## src/rtl/voice_allocator.sv

```systemverilog
// voice_allocator: maps note-on/note-off events onto NUM_VOICES envelope voices (gate + note).
// Latency: note-on to gate high is 2 clk; a retrigger/steal holds the gate low RETRIG_CYCLES+1 cycles.
// Backpressure: ev_ready only in IDLE outside rst/panic; note-offs are accepted back-to-back.
module voice_allocator #(
  parameter int NUM_VOICES    = 4,
  parameter int NOTE_W        = 7,
  parameter int RETRIG_CYCLES = 64
) (
  input  logic                         clk,
  input  logic                         rst,
  input  logic                         ev_valid,
  output logic                         ev_ready,
  input  logic                         ev_on,
  input  logic [NOTE_W-1:0]            ev_note,
  input  logic                         panic,
  input  logic [NUM_VOICES-1:0]        voice_idle,
  output logic [NUM_VOICES-1:0]        gate,
  output logic [NUM_VOICES*NOTE_W-1:0] note,
  output logic                         stolen
);

  localparam int VW = (NUM_VOICES > 1) ? $clog2(NUM_VOICES) : 1;
  localparam int CW = $clog2(RETRIG_CYCLES + 1);

  typedef enum logic [1:0] {S_IDLE, S_DECIDE, S_RETRIG} state_t;

  state_t                state_q, state_d;
  logic [NUM_VOICES-1:0] gate_q, gate_d;
  logic [NOTE_W-1:0]     note_q [NUM_VOICES];
  logic [NOTE_W-1:0]     note_d [NUM_VOICES];
  logic [VW-1:0]         age_q  [NUM_VOICES];
  logic [VW-1:0]         age_d  [NUM_VOICES];
  logic [NOTE_W-1:0]     lat_q, lat_d;
  logic [VW-1:0]         tgt_q, tgt_d;
  logic [CW-1:0]         cnt_q, cnt_d;
  logic                  stolen_q, stolen_d;

  logic                  found_a, found_b, found_c;
  logic [VW-1:0]         idx_a, idx_b, idx_c, idx_d;
  logic [VW-1:0]         pick;
  logic                  pick_steal;
  logic                  do_age;
  logic [VW-1:0]         age_v;

  assign ev_ready = (state_q == S_IDLE) & ~rst & ~panic;
  assign gate     = gate_q;
  assign stolen   = stolen_q;

  // Flatten per-voice notes onto the output bus, voice i at [i*NOTE_W +: NOTE_W].
  always_comb begin
    note = '0;
    for (int i = 0; i < NUM_VOICES; i++) note[i*NOTE_W +: NOTE_W] = note_q[i];
  end

  // Target selection: held note, then idle released voice, then oldest released, then oldest overall.
  always_comb begin
    found_a = 1'b0;
    found_b = 1'b0;
    found_c = 1'b0;
    idx_a   = '0;
    idx_b   = '0;
    idx_c   = '0;
    idx_d   = '0;
    for (int i = 0; i < NUM_VOICES; i++) begin
      if (!found_a && gate_q[i] && (note_q[i] == lat_q)) begin
        found_a = 1'b1;
        idx_a   = VW'(i);
      end
      if (!found_b && !gate_q[i] && voice_idle[i]) begin
        found_b = 1'b1;
        idx_b   = VW'(i);
      end
      if (!gate_q[i] && (!found_c || (age_q[i] > age_q[idx_c]))) begin
        found_c = 1'b1;
        idx_c   = VW'(i);
      end
      if (age_q[i] > age_q[idx_d]) idx_d = VW'(i);
    end
    pick_steal = 1'b0;
    if (found_a)      pick = idx_a;
    else if (found_b) pick = idx_b;
    else if (found_c) pick = idx_c;
    else begin
      pick       = idx_d;
      pick_steal = 1'b1;
    end
  end

  // Next-state logic; panic overrides everything and aborts any allocation in flight.
  always_comb begin
    state_d  = state_q;
    gate_d   = gate_q;
    note_d   = note_q;
    age_d    = age_q;
    lat_d    = lat_q;
    tgt_d    = tgt_q;
    cnt_d    = cnt_q;
    stolen_d = 1'b0;
    do_age   = 1'b0;
    age_v    = tgt_q;
    if (panic) begin
      gate_d  = '0;
      state_d = S_IDLE;
    end else begin
      case (state_q)
        S_IDLE: begin
          if (ev_valid && ev_ready) begin
            if (ev_on) begin
              lat_d   = ev_note;
              state_d = S_DECIDE;
            end else begin
              for (int i = 0; i < NUM_VOICES; i++)
                if (gate_q[i] && (note_q[i] == ev_note)) gate_d[i] = 1'b0;
            end
          end
        end
        S_DECIDE: begin
          tgt_d        = pick;
          note_d[pick] = lat_q;
          if (gate_q[pick]) begin
            // Counter starts at RETRIG_CYCLES and the gate rises on the edge leaving 0,
            // giving RETRIG_CYCLES+1 low cycles after this edge.
            gate_d[pick] = 1'b0;
            cnt_d        = CW'(RETRIG_CYCLES);
            stolen_d     = pick_steal;
            state_d      = S_RETRIG;
          end else begin
            gate_d[pick] = 1'b1;
            do_age       = 1'b1;
            age_v        = pick;
            state_d      = S_IDLE;
          end
        end
        S_RETRIG: begin
          if (cnt_q == '0) begin
            gate_d[tgt_q] = 1'b1;
            do_age        = 1'b1;
            age_v         = tgt_q;
            state_d       = S_IDLE;
          end else begin
            cnt_d = cnt_q - CW'(1);
          end
        end
        default: state_d = S_IDLE;
      endcase
    end
    if (do_age) begin
      for (int i = 0; i < NUM_VOICES; i++)
        if (age_q[i] < age_q[age_v]) age_d[i] = age_q[i] + VW'(1);
      age_d[age_v] = '0;
    end
  end

  // State registers; ages reset to a distinct 0..N-1 ordering.
  always_ff @(posedge clk or posedge rst) begin
    if (rst) begin
      state_q  <= S_IDLE;
      gate_q   <= '0;
      lat_q    <= '0;
      tgt_q    <= '0;
      cnt_q    <= '0;
      stolen_q <= 1'b0;
      for (int i = 0; i < NUM_VOICES; i++) begin
        note_q[i] <= '0;
        age_q[i]  <= VW'(i);
      end
    end else begin
      state_q  <= state_d;
      gate_q   <= gate_d;
      note_q   <= note_d;
      age_q    <= age_d;
      lat_q    <= lat_d;
      tgt_q    <= tgt_d;
      cnt_q    <= cnt_d;
      stolen_q <= stolen_d;
    end
  end

endmodule
```

## config.mk

```make
export PLATFORM = ihp-sg13g2
export DESIGN_NAME = voice_allocator
export DESIGN_NICKNAME = d
export VERILOG_FILES = /design/src/rtl/voice_allocator.sv
export SDC_FILE = /design/constraint.sdc
export NUM_CORES = 1
export LEC_CHECK = 0
export BUFFER_PORTS_ARGS = -buffer_cell sg13g2_buf_2
export CORE_ASPECT_RATIO = 0.75
export CORE_UTILIZATION = 40
export CTS_BUF_LIST = sg13g2_buf_16
export DETAILED_ROUTE_END_ITERATION = 16
export SETUP_SLACK_MARGIN = 0.05
export SLEW_MARGIN = 20
export SYNTH_ARGS = -nofsm -noshare
export SYNTH_HDL_FRONTEND = slang
export SYNTH_SLANG_ARGS = --single-unit
```

## constraint.sdc

```tcl
create_clock -name clk -period 5.7 [get_ports clk]
set_clock_uncertainty 0.1 [all_clocks]
set_input_delay 0.57 -clock clk [delete_from_list [all_inputs] [get_ports clk]]
set_output_delay 0.57 -clock clk [all_outputs]
set_load 0.02 [all_outputs]
```

# After elaboration in Yosys (flattened, before gate mapping)
# Cells that the tools add are included.
# W data, S select, Z words.
[word_totals]
ff_bits = 59
in_bits = 16
output_inout_bits = 34
[classes]
add_sub_neg = 5
n_lt_le_gt_ge = 21
n_eq_ne = 20
n_mux = 93
bitwise = 16
reduce_logical = 53
[op_table]
columns = ["cell", "count"]
rows = [
  ["$mux W2", 38],
  ["$eq A7 B7 Y1", 8],
  ["$mux W1", 32],
  ["$bwmux W28", 1],
  ["$logic_and A1 B1 Y1", 26],
  ["$mux W7", 3],
  ["$bmux W2 S2", 5],
  ["$mux W4", 5],
  ["$reduce_and A5 Y1", 4],
  ["$ge A3 B3 Y1 const B", 6],
  ["$not A2 Y3", 6],
  ["$ne A3 B2 Y1 const B", 5],
  ["$demux W7 S2", 1],
  ["$pmux W7 S2", 1],
  ["$logic_not A1 Y1", 12],
  ["$pmux W4 S3", 1],
  ["$gt A2 B2 Y1", 5],
  ["$ne A3 B3 Y1 const B", 3],
  ["$add A2 B1 Y2 const B", 4],
  ["$and A8 B8 Y8", 1],
  ["$lt A2 B2 Y1", 4],
  ["$not A8 Y8", 1],
  ["$or A4 B4 Y4", 2],
  ["$reduce_and A4 Y1", 2],
  ["other kinds (23)", 32],
]

# Logic depth before layout (Yosys ltp)
# Gate-level depths: netlist (run 1).
[depth]
depth_word = 36
mapped_depth = 18

# Least setup slack after synthesis (run 1)
# No wires, ideal clock.
[synth_path]
kind = "input to register"
startpoint = "in rst"
endpoint = "reg gate_q[1] (netlist: gate[1])"
setup_ps = 117
arrival_time_ps = 2346
path_slack_ps = 3138
path_stages = 9
cell_sequence = "inv_1 > and2_1 > nand2_1 > nor2_1 > nor3_1 > o21ai_1 > nand2_1 > nor3_1 > a21o_1"
[synth_between]
elab_chain_cells = 6
[synth_rtl]
columns = ["element", "line_no", "rtl"]
rows = [
  ["start, declared", "10", "input logic rst,"],
  ["$not A1 Y1", "45", "assign ev_ready = (state_q == S_IDLE) & ~rst & ~panic;"],
  ["$and A1 B1 Y1 (2 in series)", "45", ""],
  ["net ev_ready", "12", "output logic ev_ready,"],
  ["$logic_and A1 B1 Y1", "107", "if (ev_valid && ev_ready) begin"],
  ["$ne A3 B2 Y1 (no line)", "--", ""],
  ["$reduce_and A5 Y1 (no line)", "--", ""],
  ["end signal, assigned", "169", "gate_q <= gate_d;"],
  ["end, declared", "28", "logic [NUM_VOICES-1:0] gate_q, gate_d;"],
]
# The timed path passes the listed nets, and every way through them passes these cells.
# A chain may end at the register's enable or synchronous reset.

# Worst setup path after layout (run 1)
[layout_path]
startpoint = "reg age_q[7] (netlist bit)"
endpoint = "reg age_q[4] (netlist bit)"
[layout_between]
elab_chain_cells = 36
[layout_rtl]
columns = ["element", "line_no", "rtl"]
rows = [
  ["start, declared", "31", "logic [VW-1:0] age_q [NUM_VOICES];"],
  ["start signal, assigned by index", "165", "age_q[i] <= VW'(i);"],
  ["start signal, assigned", "171", "age_q <= age_d;"],
  ["$gt A2 B2 Y1", "73, 77", ""],
  ["$logic_or A1 B1 Y1", "73", "if (!gate_q[i] && (!found_c || (age_q[i] > age_q[idx_c]))) begin"],
  ["$logic_and A1 B1 Y1", "73", ""],
  ["$mux W1", "73", ""],
  ["$not A2 Y3 (not written as such)", "73", ""],
  ["$bmux W2 S2", "73", ""],
  ["$mux W2 (not written as such) (2 in series)", "73", ""],
  ["$gt A2 B2 Y1", "73", ""],
  ["(+18 left out)", "--", ""],
  ["$mux W2", "101", "if (panic) begin"],
  ["$not A2 Y3 (not written as such)", "149, 150", ""],
  ["$bmux W2 S2", "149", "if (age_q[i] < age_q[age_v]) age_d[i] = age_q[i] + VW'(1);"],
  ["$mux W2 (not written as such) (2 in series)", "149", ""],
  ["$lt A2 B2 Y1", "149", ""],
  ["$mux W2", "149", ""],
  ["$mux W2", "147", "if (do_age) begin"],
  ["$and A8 B8 Y8 (no line)", "--", ""],
]
# Several ways; a longest one is shown, not always the timed one. The select of a mux whose other input is x is not followed.

==> metrics.csv, run 1 <==
stage;metric;value;unit
setup_path;slowest_stage;a221oi_1;
power_and_ir_drop;p_per_area;198;nW/um^2
yosys;syn_avg_cell_area;15.2;um^2
sta;finalHoldViolCount;0;
power_and_ir_drop;p_sw;0.486;mW
yosys;ys_ff_latch;59;
cts;cts_hold_buffers;0;
layout;antenna_cells;0;
sta;setup_viol;0;
floorplanning;fp.dieW;200;um
power_and_ir_drop;comb_power_share;0.249;
cts;clock_path_buffers;2;
yosys;synth_common_cells;dfrbpq_1, xnor2_1, nor2_1;
setup_path;rrSetupSlack;2.61;ns
power_and_ir_drop;total_power;1.79;mW
setup_path;crit_top_cell;a221oi_1;
floorplanning;num_rows;32;
setup_path;cp.required;5.68;ns
sta;finalMaxSlewViolations;0;
yosys;syn-num-nets;553;
hold_path;worstHoldPathCells;2;
sta;drv_fanout;1;
routing;vias;4055;
placement;gp_congestion;0.497;
sta;slew_headroom;0.731;
power_and_ir_drop;p_clk_frac;0.332;
global_route;grt_max_degree;17;
setup_path;crit_chain;buf_1, buf_1, nor2b_1, a221oi_1, nand2_2, a221oi_1, and3_1, nand3_1, nand3_1, or4_1, nand4_1, a221oi_1, or2_2, a21oi_2, o21ai_1;
cts;cts_setup_buffers;0;
floorplanning;core_area;19900;um^2
yosys;synth_warnings;1;
global_route;antenna_found_initial;0;
power_and_ir_drop;swShare;0.271;
routing;routed-wl-metal4;639;um
cts;htreeDepth;4;
setup_path;crit_fanout;8;
cts;cts_buffers;17;
layout;nets;607;
routing;wl_per_cell;29.6;um
placement;portBuffers;49;
cts;post_cts_resized;0;
power_and_ir_drop;seq_power_share;0.420;
layout;area_growth;10.9;%
hold_path;min_from;cnt_q[6];
global_route;grt_overflow;0;
setup_path;rr_endpoint;age_q[4];
routing;routed-wl-metal3;9040;um
layout;fillers;1194;
sta;period_minus_slack;3.09;ns
status;violations;max-fanout violations;
cts;cts_tree;built;
layout;drive_above_1_share;0.140;
layout;post-route-util;0.455;
global_route;grt_pass1_vias;4299;
yosys;synth.area.top_cells;dfrbpq_1, xnor2_1, mux2_1, o21ai_1, nor2_1;
placement;post-place-ws;2.68;ns
global_route;grt_usage;0.0767;
floorplanning;pin_count;50;
yosys;synthCells;537;
sta;worst_pin_slew;0.675;ns
hold_path;whs_endpoint;cnt_q[6];
routing;drc;0;
hold_path;hold_path_class;register to register;
setup_path;cp_num_buf_inv;2;
global_route;grt_first_pass_wirelength;28200;um
yosys;synth_top_cell_area_share;0.354;
setup_path;path_class;register to register;
floorplanning;taps;0;
sta;layout_worst_path_cycle_share;0.542;
sta;timing.final.ws_setup;2.61;ns
yosys;yosys.cell_count.top_type;dfrbpq_1;
floorplanning;die_area;31700;um^2
floorplanning;start_util;0.410;
routing;drt_iter0_markers;311;
setup_path;worstRegToRegCells;15;
yosys;netlist.top_cell.by_area;dfrbpq_1;
yosys;ys_types;39;
setup_path;cp_top_family;simple AND/OR/NAND/NOR gates;
cts;cts.sinks;59;
routing;routed_wl;17600;um
setup_path;worstReg2RegStart;age_q[7];
sta;max_freq;324;MHz
cts;cts.clk_slew.worst_paths;0.02;ns
routing;ant_nets;0;
routing;via_per_inst;6.83;
power_and_ir_drop;ir_drop;0.00563;V
setup_path;endpoint_kind;register;
floorplanning;dieHeight;159;um
routing;metal2_length;7840;um
power_and_ir_drop;internal_power;1.31;mW
yosys;ys.flop_type;dfrbpq_1;
power_and_ir_drop;p_leak;731;nW
routing;dr.pass1.iters;5;
sta;hold_slack;0.206;ns
setup_path;startpoint_type;register;
status;status;complete, but fails checks;
sta;rsz0062_at_grt;false;
cts;clk_latency;0.22;ns
placement;dp_hpwl;13800;um
job;cap_viol_max_count;0;
yosys;seq_area_frac_synth;0.354;
setup_path;cp_num_cells;15;
yosys;netlist_area;8160;um^2
cts;cts_root_buffer;buf_16;
setup_path;max_stage_delay;0.45;ns
sta;tns;0;ns
setup_path;worstPathArrival;3.07;ns
-- cell families (layout without fill, tap and decap cells) --
| group | after synthesis | count (layout) | synth area share |
|---|---|---|---|
| buffers and inverters | 71 | 128 | 0.0889 |
| and+or+nand+nor | 198 | 198 | 0.219 |
| xor gates and xnor gates | 59 | 59 | 0.105 |
| DFF | 59 | 59 | 0.354 |
| muxes | 38 | 38 | 0.0849 |
| AOI/OAI and AO/OA | 112 | 112 | 0.149 |
-- cell type report --
type | count | area (um^2) | area share
Clock inverter | 5 | 27.2 | 0.00301
Timing Repair Buffer | 83 | 691 | 0.0763
Clock buffer | 17 | 771 | 0.0852
Inverter | 23 | 127 | 0.0140
Sequential cell | 59 | 2890 | 0.319
Multi-Input combinational cell | 407 | 4550 | 0.502
-- cell usage in the layout, fill, tap and decap left out, drive strengths merged, types with 8 or more instances in the layout --
master	netlist	layout
nand4	25	25
xnor2	57	57
and2	8	8
nor2b	16	16
inv	23	28
mux2	38	38
buf	48	100
nor3	18	18
a21o	21	21
nor2	50	50
a21oi	30	30
nand2b	13	13
o21ai	39	39
nand3	15	15
dfrbpq	59	59
a221oi	16	16
nand2	34	34
-- routing by layer --
metal	vias up	share of wire	GRT usage
Metal3	161	0.51	0.144
Metal1	2019	-	-
Metal4	7	0.036	0.00136
Metal2	1868	0.45	0.163
Metal5	-	0.0034	0
-- power by group through the flow --
stage          logic (mW)  clock network [mW]  registers, mW
6_report            0.446               0.595          0.753
5_1_grt             0.493               0.618          0.765
4_1_cts             0.444               0.598          0.754
3_5_place_dp        0.441                   0          0.757
3_3_place_gp        0.432                   0          0.756
2_1_floorplan       0.342                   0          0.750
-- per-stage QoR --
step	instances	area, um^2
after floorplan	537	8160
after global placement	572	8260
after detailed placement	572	8260
after CTS	594	9060
after global routing	594	9060
final	594	9060
-- state kept, by name (all words and copies together) (netlist names) --
register,cells
stolen,1
age_q,8
state_q,2
cnt_q,7
tgt_q,2
lat_q,7
gate,4
note,28
-- worst register-to-register path, stage delays in order, from the launching register on --
cell and delay (ns):
dfrbpq_1 0.20, buf_1 0.13, buf_1 0.16, nor2b_1 0.11
a221oi_1 0.21, nand2_2 0.10, a221oi_1 0.23, and3_1 0.19
nand3_1 0.21, nand3_1 0.20, or4_1 0.13, nand4_1 0.18
a221oi_1 0.45, or2_2 0.22, a21oi_2 0.06, o21ai_1 0.08
-- worst max path at each step --
stage | slack (ns) | from | end
final | 2.61 | age_q[7] | age_q[4]
after global placement | 2.76 | voice_idle[3] | age_q[4]
after floorplan | 3.14 | rst | gate[1]
after detailed placement | 2.68 | age_q[7] | age_q[4]
after global routing | 2.31 | age_q[7] | age_q[4]
after CTS | 2.65 | age_q[7] | age_q[4]
No activity file was read; power rests on OpenSTA's default activity.
==> run 2, diff against run 1 <==
- clock period: 5.7 -> 2.65 ns (I/O delays scaled with it)
==> run 2 against run 1 <==
  * The run still ends with max-fanout violations unresolved
  * Clock power is 110% higher
  * Die area stayed put
  * Hold slack worse by 0.011 ns
  * Non-clock buffer count is 80 higher
  * Final area is 8.1% higher
  * First-iteration DRC count is 23% higher
  * Critical endpoint unchanged
  * Highest routed layer unchanged
==> metrics.csv, run 2 (same netlist as run 1, synthesis figures left out) <==
stage;metric;value;unit
routing;vias;4357;
routing;dr.pass1.iters;5;
setup_path;worstRegToRegCells;17;
layout;fillers;1159;
power_and_ir_drop;total_power;4.06;mW
sta;worst_pin_slew;0.421;ns
setup_path;rr_endpoint;age_q[4];
routing;drt_iter0_markers;383;
global_route;grt_usage;0.0756;
routing;via_per_inst;6.46;
setup_path;crit_fanout;6;
setup_path;rrSetupSlack;0.02;ns
layout;largest_reg_flops;28;
routing;routed_wl;18700;um
setup_path;cp.required;2.63;ns
cts;cts_hold_buffers;0;
global_route;antenna_found_initial;0;
floorplanning;core_area;19900;um^2
setup_path;worstReg2RegStart;gate[1];
placement;dp_hpwl;13900;um
power_and_ir_drop;p_leak;696;nW
layout;antenna_cells;0;
layout;post-route-util;0.491;
hold_path;worstHoldPathCells;4;
cts;cts.clk_slew.worst_paths;0.02;ns
floorplanning;num_rows;32;
sta;rsz0062_at_grt;true;
sta;drv_fanout;1;
sta;tns;0;ns
setup_path;endpoint_kind;register;
sta;max_freq;380;MHz
sta;period_minus_slack;2.63;ns
layout;area_growth;19.8;%
layout;fin_cells;674;
global_route;grt_max_degree;17;
hold_path;whs_endpoint;age_q[1];
status;status;complete, but fails checks;
power_and_ir_drop;p_per_area;415;nW/um^2
layout;layout_commonest_cell;buf_1;
floorplanning;dieHeight;159;um
cts;clock_path_buffers;2;
floorplanning;start_util;0.410;
placement;portBuffers;49;
placement;dp_cells;592;
sta;finalMaxSlewViolations;0;
floorplanning;fp.dieW;200;um
global_route;grt_overflow;0;
cts;cts_root_buffer;buf_16;
status;violations;max-fanout violations;
floorplanning;pin_count;50;
setup_path;startpoint_type;register;
hold_path;hold_path_class;input pin to register;
floorplanning;taps;0;
routing;wl_per_cell;27.8;um
sta;finalHoldViolCount;0;
setup_path;worstPathArrival;2.61;ns
setup_path;path_class;register to register;
layout;drive_above_1_share;0.184;
job;cap_viol_max_count;0;
sta;setup_viol;0;
placement;gp_congestion;0.517;
cts;cts_tree;built;
cts;cts.sinks;59;
layout;mostFrequentLayoutCells;buf_1, buf_2, xnor2_1;
global_route;grt_pass1_vias;4310;
routing;ant_nets;0;
global_route;grt_first_pass_wirelength;27800;um
floorplanning;die_area;31700;um^2
cts;clk_latency;0.21;ns
sta;layout_worst_path_cycle_share;0.994;
power_and_ir_drop;ir_drop;0.00463;V
hold_path;min_from;panic;
cts;cts_buffers;17;
layout;nets;687;
routing;drc;0;
cts;htreeDepth;4;
sta;slew_headroom;0.832;
run 2: cell count changes in the layout (fill, tap and decap cells not counted), moves of 9 or more:
cell,previous run,this run
dfrbpq_1,59,45
buf_1,34,100
buf_2,49,58
dfrbpq_2,0,14
run 2: how the worst max path moves through the flow:
stage,start,depth (start not counted),end
floorplan,gate[1],16,age_q[4]
global placement,age_q[6],16,age_q[4]
detailed placement,age_q[5],15,age_q[4]
CTS,age_q[5],15,age_q[4]
global route,age_q[4],32,age_q[4]
finish,gate[1],17,age_q[4]
run 2: worst max-delay path, stage by stage (launching register included):
cell and delay, ns:
dfrbpq_2 0.21, buf_2 0.11, nor2b_2 0.08, o21ai_1 0.12, a221oi_1 0.17, o21ai_1 0.12
a21o_1 0.16, nand3_1 0.07, buf_4 0.11, nand3_1 0.12, buf_2 0.14, o21ai_1 0.10
nand4_1 0.24, a221oi_1 0.21, buf_2 0.15, or2_2 0.11, a21oi_2 0.06, o21ai_1 0.11
run 2: metal layers:
metal | global-route usage | wire length [um] | vias up
Metal5 | 0 | 8 | -
Metal4 | 0.00109 | 818 | 2
Metal3 | 0.149 | 9660 | 157
Metal2 | 0.151 | 8230 | 2021
Metal1 | - | - | 2177
run 2: area by class of cell:
class                           count  area [um^2]  area share
Clock inverter                      5         27.2     0.00278
Sequential cell                    59         2920       0.298
Multi-Input combinational cell    407         4580       0.469
Inverter                           23          134      0.0137
Timing Repair Buffer              163         1350       0.138
Clock buffer                       17          771      0.0788
run 2: timing repair:
action                     4_1_cts  5_1_grt
resized for setup                3       39
setup buffers                    8       52
cloned                           0        0
pin swaps                        1       26
setup endpoints to repair        3       22
run 2: through the flow:
stage | instance area [um^2] | hold slack (ns) | worst slack [ns]
floorplan | 8160 | 0.178 | 0.253
global placement | 8410 | 0.196 | 0.108
detailed placement | 8410 | 0.196 | 0.0335
CTS | 9270 | 0.176 | 0.0537
global route | 9790 | 0.197 | -0.107
finish | 9790 | 0.195 | 0.0160
run 2: power by group:
group / total [mW] / switching [mW] / internal (mW)
combinational: 1.12 / 0.576 / 0.545
clock: 1.27 / 0.338 / 0.928
sequential: 1.68 / 0.193 / 1.48
==> run 3, diff against run 2 <==
- CORE_UTILIZATION: 40 -> 55
- PLACE_DENSITY: unset -> 0.79
==> run 3 against run 2 <==
  * The run still ends with max-fanout violations unresolved
  * Non-clock buffer count fell by 36
  * Final cell count decreased by 5.3%
  * Via count fell by 0.57%
  * Total power fell by 1.7%
  * Register-to-register slack better by 0.06 ns
  * Clock power about the same
  * Critical path depth up 1
  * Sequential cell count is the same
  * Worst setup slack better by 0.064 ns
  * Core utilization up 17 points
  * Final area shrank 3.2%
  * Maximum frequency up 2.5%
  * Highest routed layer unchanged
==> metrics.csv, run 3 (same netlist as run 1, synthesis figures left out) <==
stage;metric;value;unit
layout;area_growth;16.1;%
layout;drive_above_1_share;0.188;
hold_path;hold_path_class;input pin to register;
placement;portBuffers;49;
sta;max_freq;389;MHz
status;violations;max-fanout violations;
layout;antenna_cells;0;
sta;slew_headroom;0.810;
placement;dp_hpwl;13300;um
placement;gp_congestion;0.484;
global_route;grt_first_pass_wirelength;28300;um
global_route;antenna_found_initial;0;
cts;cts.clk_slew.worst_paths;0.02;ns
floorplanning;start_util;0.571;
layout;fin_cells;638;
power_and_ir_drop;ir_drop;0.00640;V
hold_path;worstHoldPathCells;2;
setup_path;worstReg2RegStart;age_q[5];
status;status;complete, but fails checks;
power_and_ir_drop;p_per_area;422;nW/um^2
global_route;grt_overflow;0;
sta;finalHoldViolCount;0;
floorplanning;pin_count;50;
floorplanning;taps;0;
hold_path;min_from;ev_note[0];
routing;via_per_inst;6.79;
power_and_ir_drop;total_power;3.99;mW
cts;clock_path_buffers;2;
cts;cts_tree;built;
routing;ant_nets;0;
sta;layout_worst_path_cycle_share;0.970;
global_route;grt_usage;0.101;
routing;dr.pass1.iters;5;
cts;cts_root_buffer;buf_16;
floorplanning;core_area;14300;um^2
floorplanning;num_rows;27;
setup_path;endpoint_kind;register;
routing;drt_iter0_markers;324;
layout;mostFrequentLayoutCells;buf_1, buf_2, xnor2_1;
hold_path;whs_endpoint;lat_q[0];
placement;dp_cells;584;
setup_path;startpoint_type;register;
global_route;grt_max_degree;17;
cts;cts.sinks;59;
floorplanning;dieHeight;141;um
routing;routed_wl;18500;um
setup_path;cp.required;2.63;ns
layout;post-route-util;0.662;
power_and_ir_drop;p_leak;372;nW
routing;wl_per_cell;29.0;um
cts;cts_buffers;17;
setup_path;crit_fanout;7;
floorplanning;fp.dieW;176;um
sta;period_minus_slack;2.57;ns
routing;vias;4332;
setup_path;rr_endpoint;age_q[4];
global_route;grt_pass1_vias;4311;
floorplanning;die_area;24700;um^2
sta;drv_fanout;1;
sta;timing.final.ws_setup;0.0795;ns
setup_path;worstRegToRegCells;18;
cts;htreeDepth;4;
setup_path;path_class;register to register;
layout;largest_reg_flops;28;
sta;worst_pin_slew;0.476;ns
setup_path;worstPathArrival;2.55;ns
layout;layout_commonest_cell;buf_1;
layout;nets;651;
placement;post-place-ws;0.0178;ns
job;cap_viol_max_count;0;
setup_path;rrSetupSlack;0.08;ns
routing;drc;0;
sta;setup_viol;0;
sta;finalMaxSlewViolations;0;
cts;clk_latency;0.21;ns
run 3: cell types whose count changed in the layout (fill, tap and decap cells not counted), sizes merged:
cell	change
buf	-36
run 3: through the flow:
step | cell area, um^2 | setup TNS (ns) | hold slack, ns
floorplan | 8160 | 0 | 0.178
global placement | 8350 | 0 | 0.196
detailed placement | 8350 | 0 | 0.207
CTS | 9210 | 0 | 0.132
global route | 9480 | -0.198 | 0.197
finish | 9480 | 0 | 0.209
run 3: what timing repair did:
action | in CTS | in global routing
setup endpoints to repair | 5 | 27
pin swaps | 5 | 21
gates resized for setup | 1 | 33
setup buffers | 7 | 25
hold buffers | 0 | 0
hold endpoints to repair | 0 | 0
run 3: worst max-delay path by stage:
stage              from       end  slack [ns]  cells past startpoint
2_1_floorplan   gate[1]  age_q[4]        0.25                     16
3_3_place_gp   age_q[7]  age_q[4]        0.06                     15
3_5_place_dp   age_q[7]  age_q[4]        0.02                     15
4_1_cts        age_q[7]  age_q[2]        0.06                     12
5_1_grt        age_q[5]  age_q[4]       -0.07                     18
6_report       age_q[5]  age_q[4]        0.08                     18
run 3: power by group:
group	internal [mW]	total [mW]	switching (mW)
clock network	0.929	1.28	0.351
logic	0.479	1.04	0.565
registers	1.48	1.67	0.192
run 3: layout make-up:
class,count,area [um^2]
clock inverters,5,27.2
clock buffers,17,771
repair buffers,127,1060
flip-flops and latches,59,2910
fillers,684,4830
multi-input cells,407,4580
inverters,23,131
run 3: worst max-delay path: stages, from the launching register on:
cell and delay, ns:
dfrbpq_2 0.21, buf_2 0.12, a21o_1 0.11, a221oi_1 0.18, a221oi_1 0.17, buf_1 0.11, buf_1 0.07, nor2_1 0.06
nand4_1 0.17, buf_1 0.13, nand2_2 0.06, buf_2 0.10, or4_1 0.09, nand4_1 0.14, a221oi_1 0.19, buf_2 0.15
or2_2 0.11, a21oi_2 0.05, o21ai_1 0.09
run 3: layer usage:
layer   share of wire  track usage  routed length, um
Metal5        0.00054            0                 10
Metal2           0.45        0.232               8360
Metal4          0.057      0.00242               1060
Metal3           0.49        0.177               9060
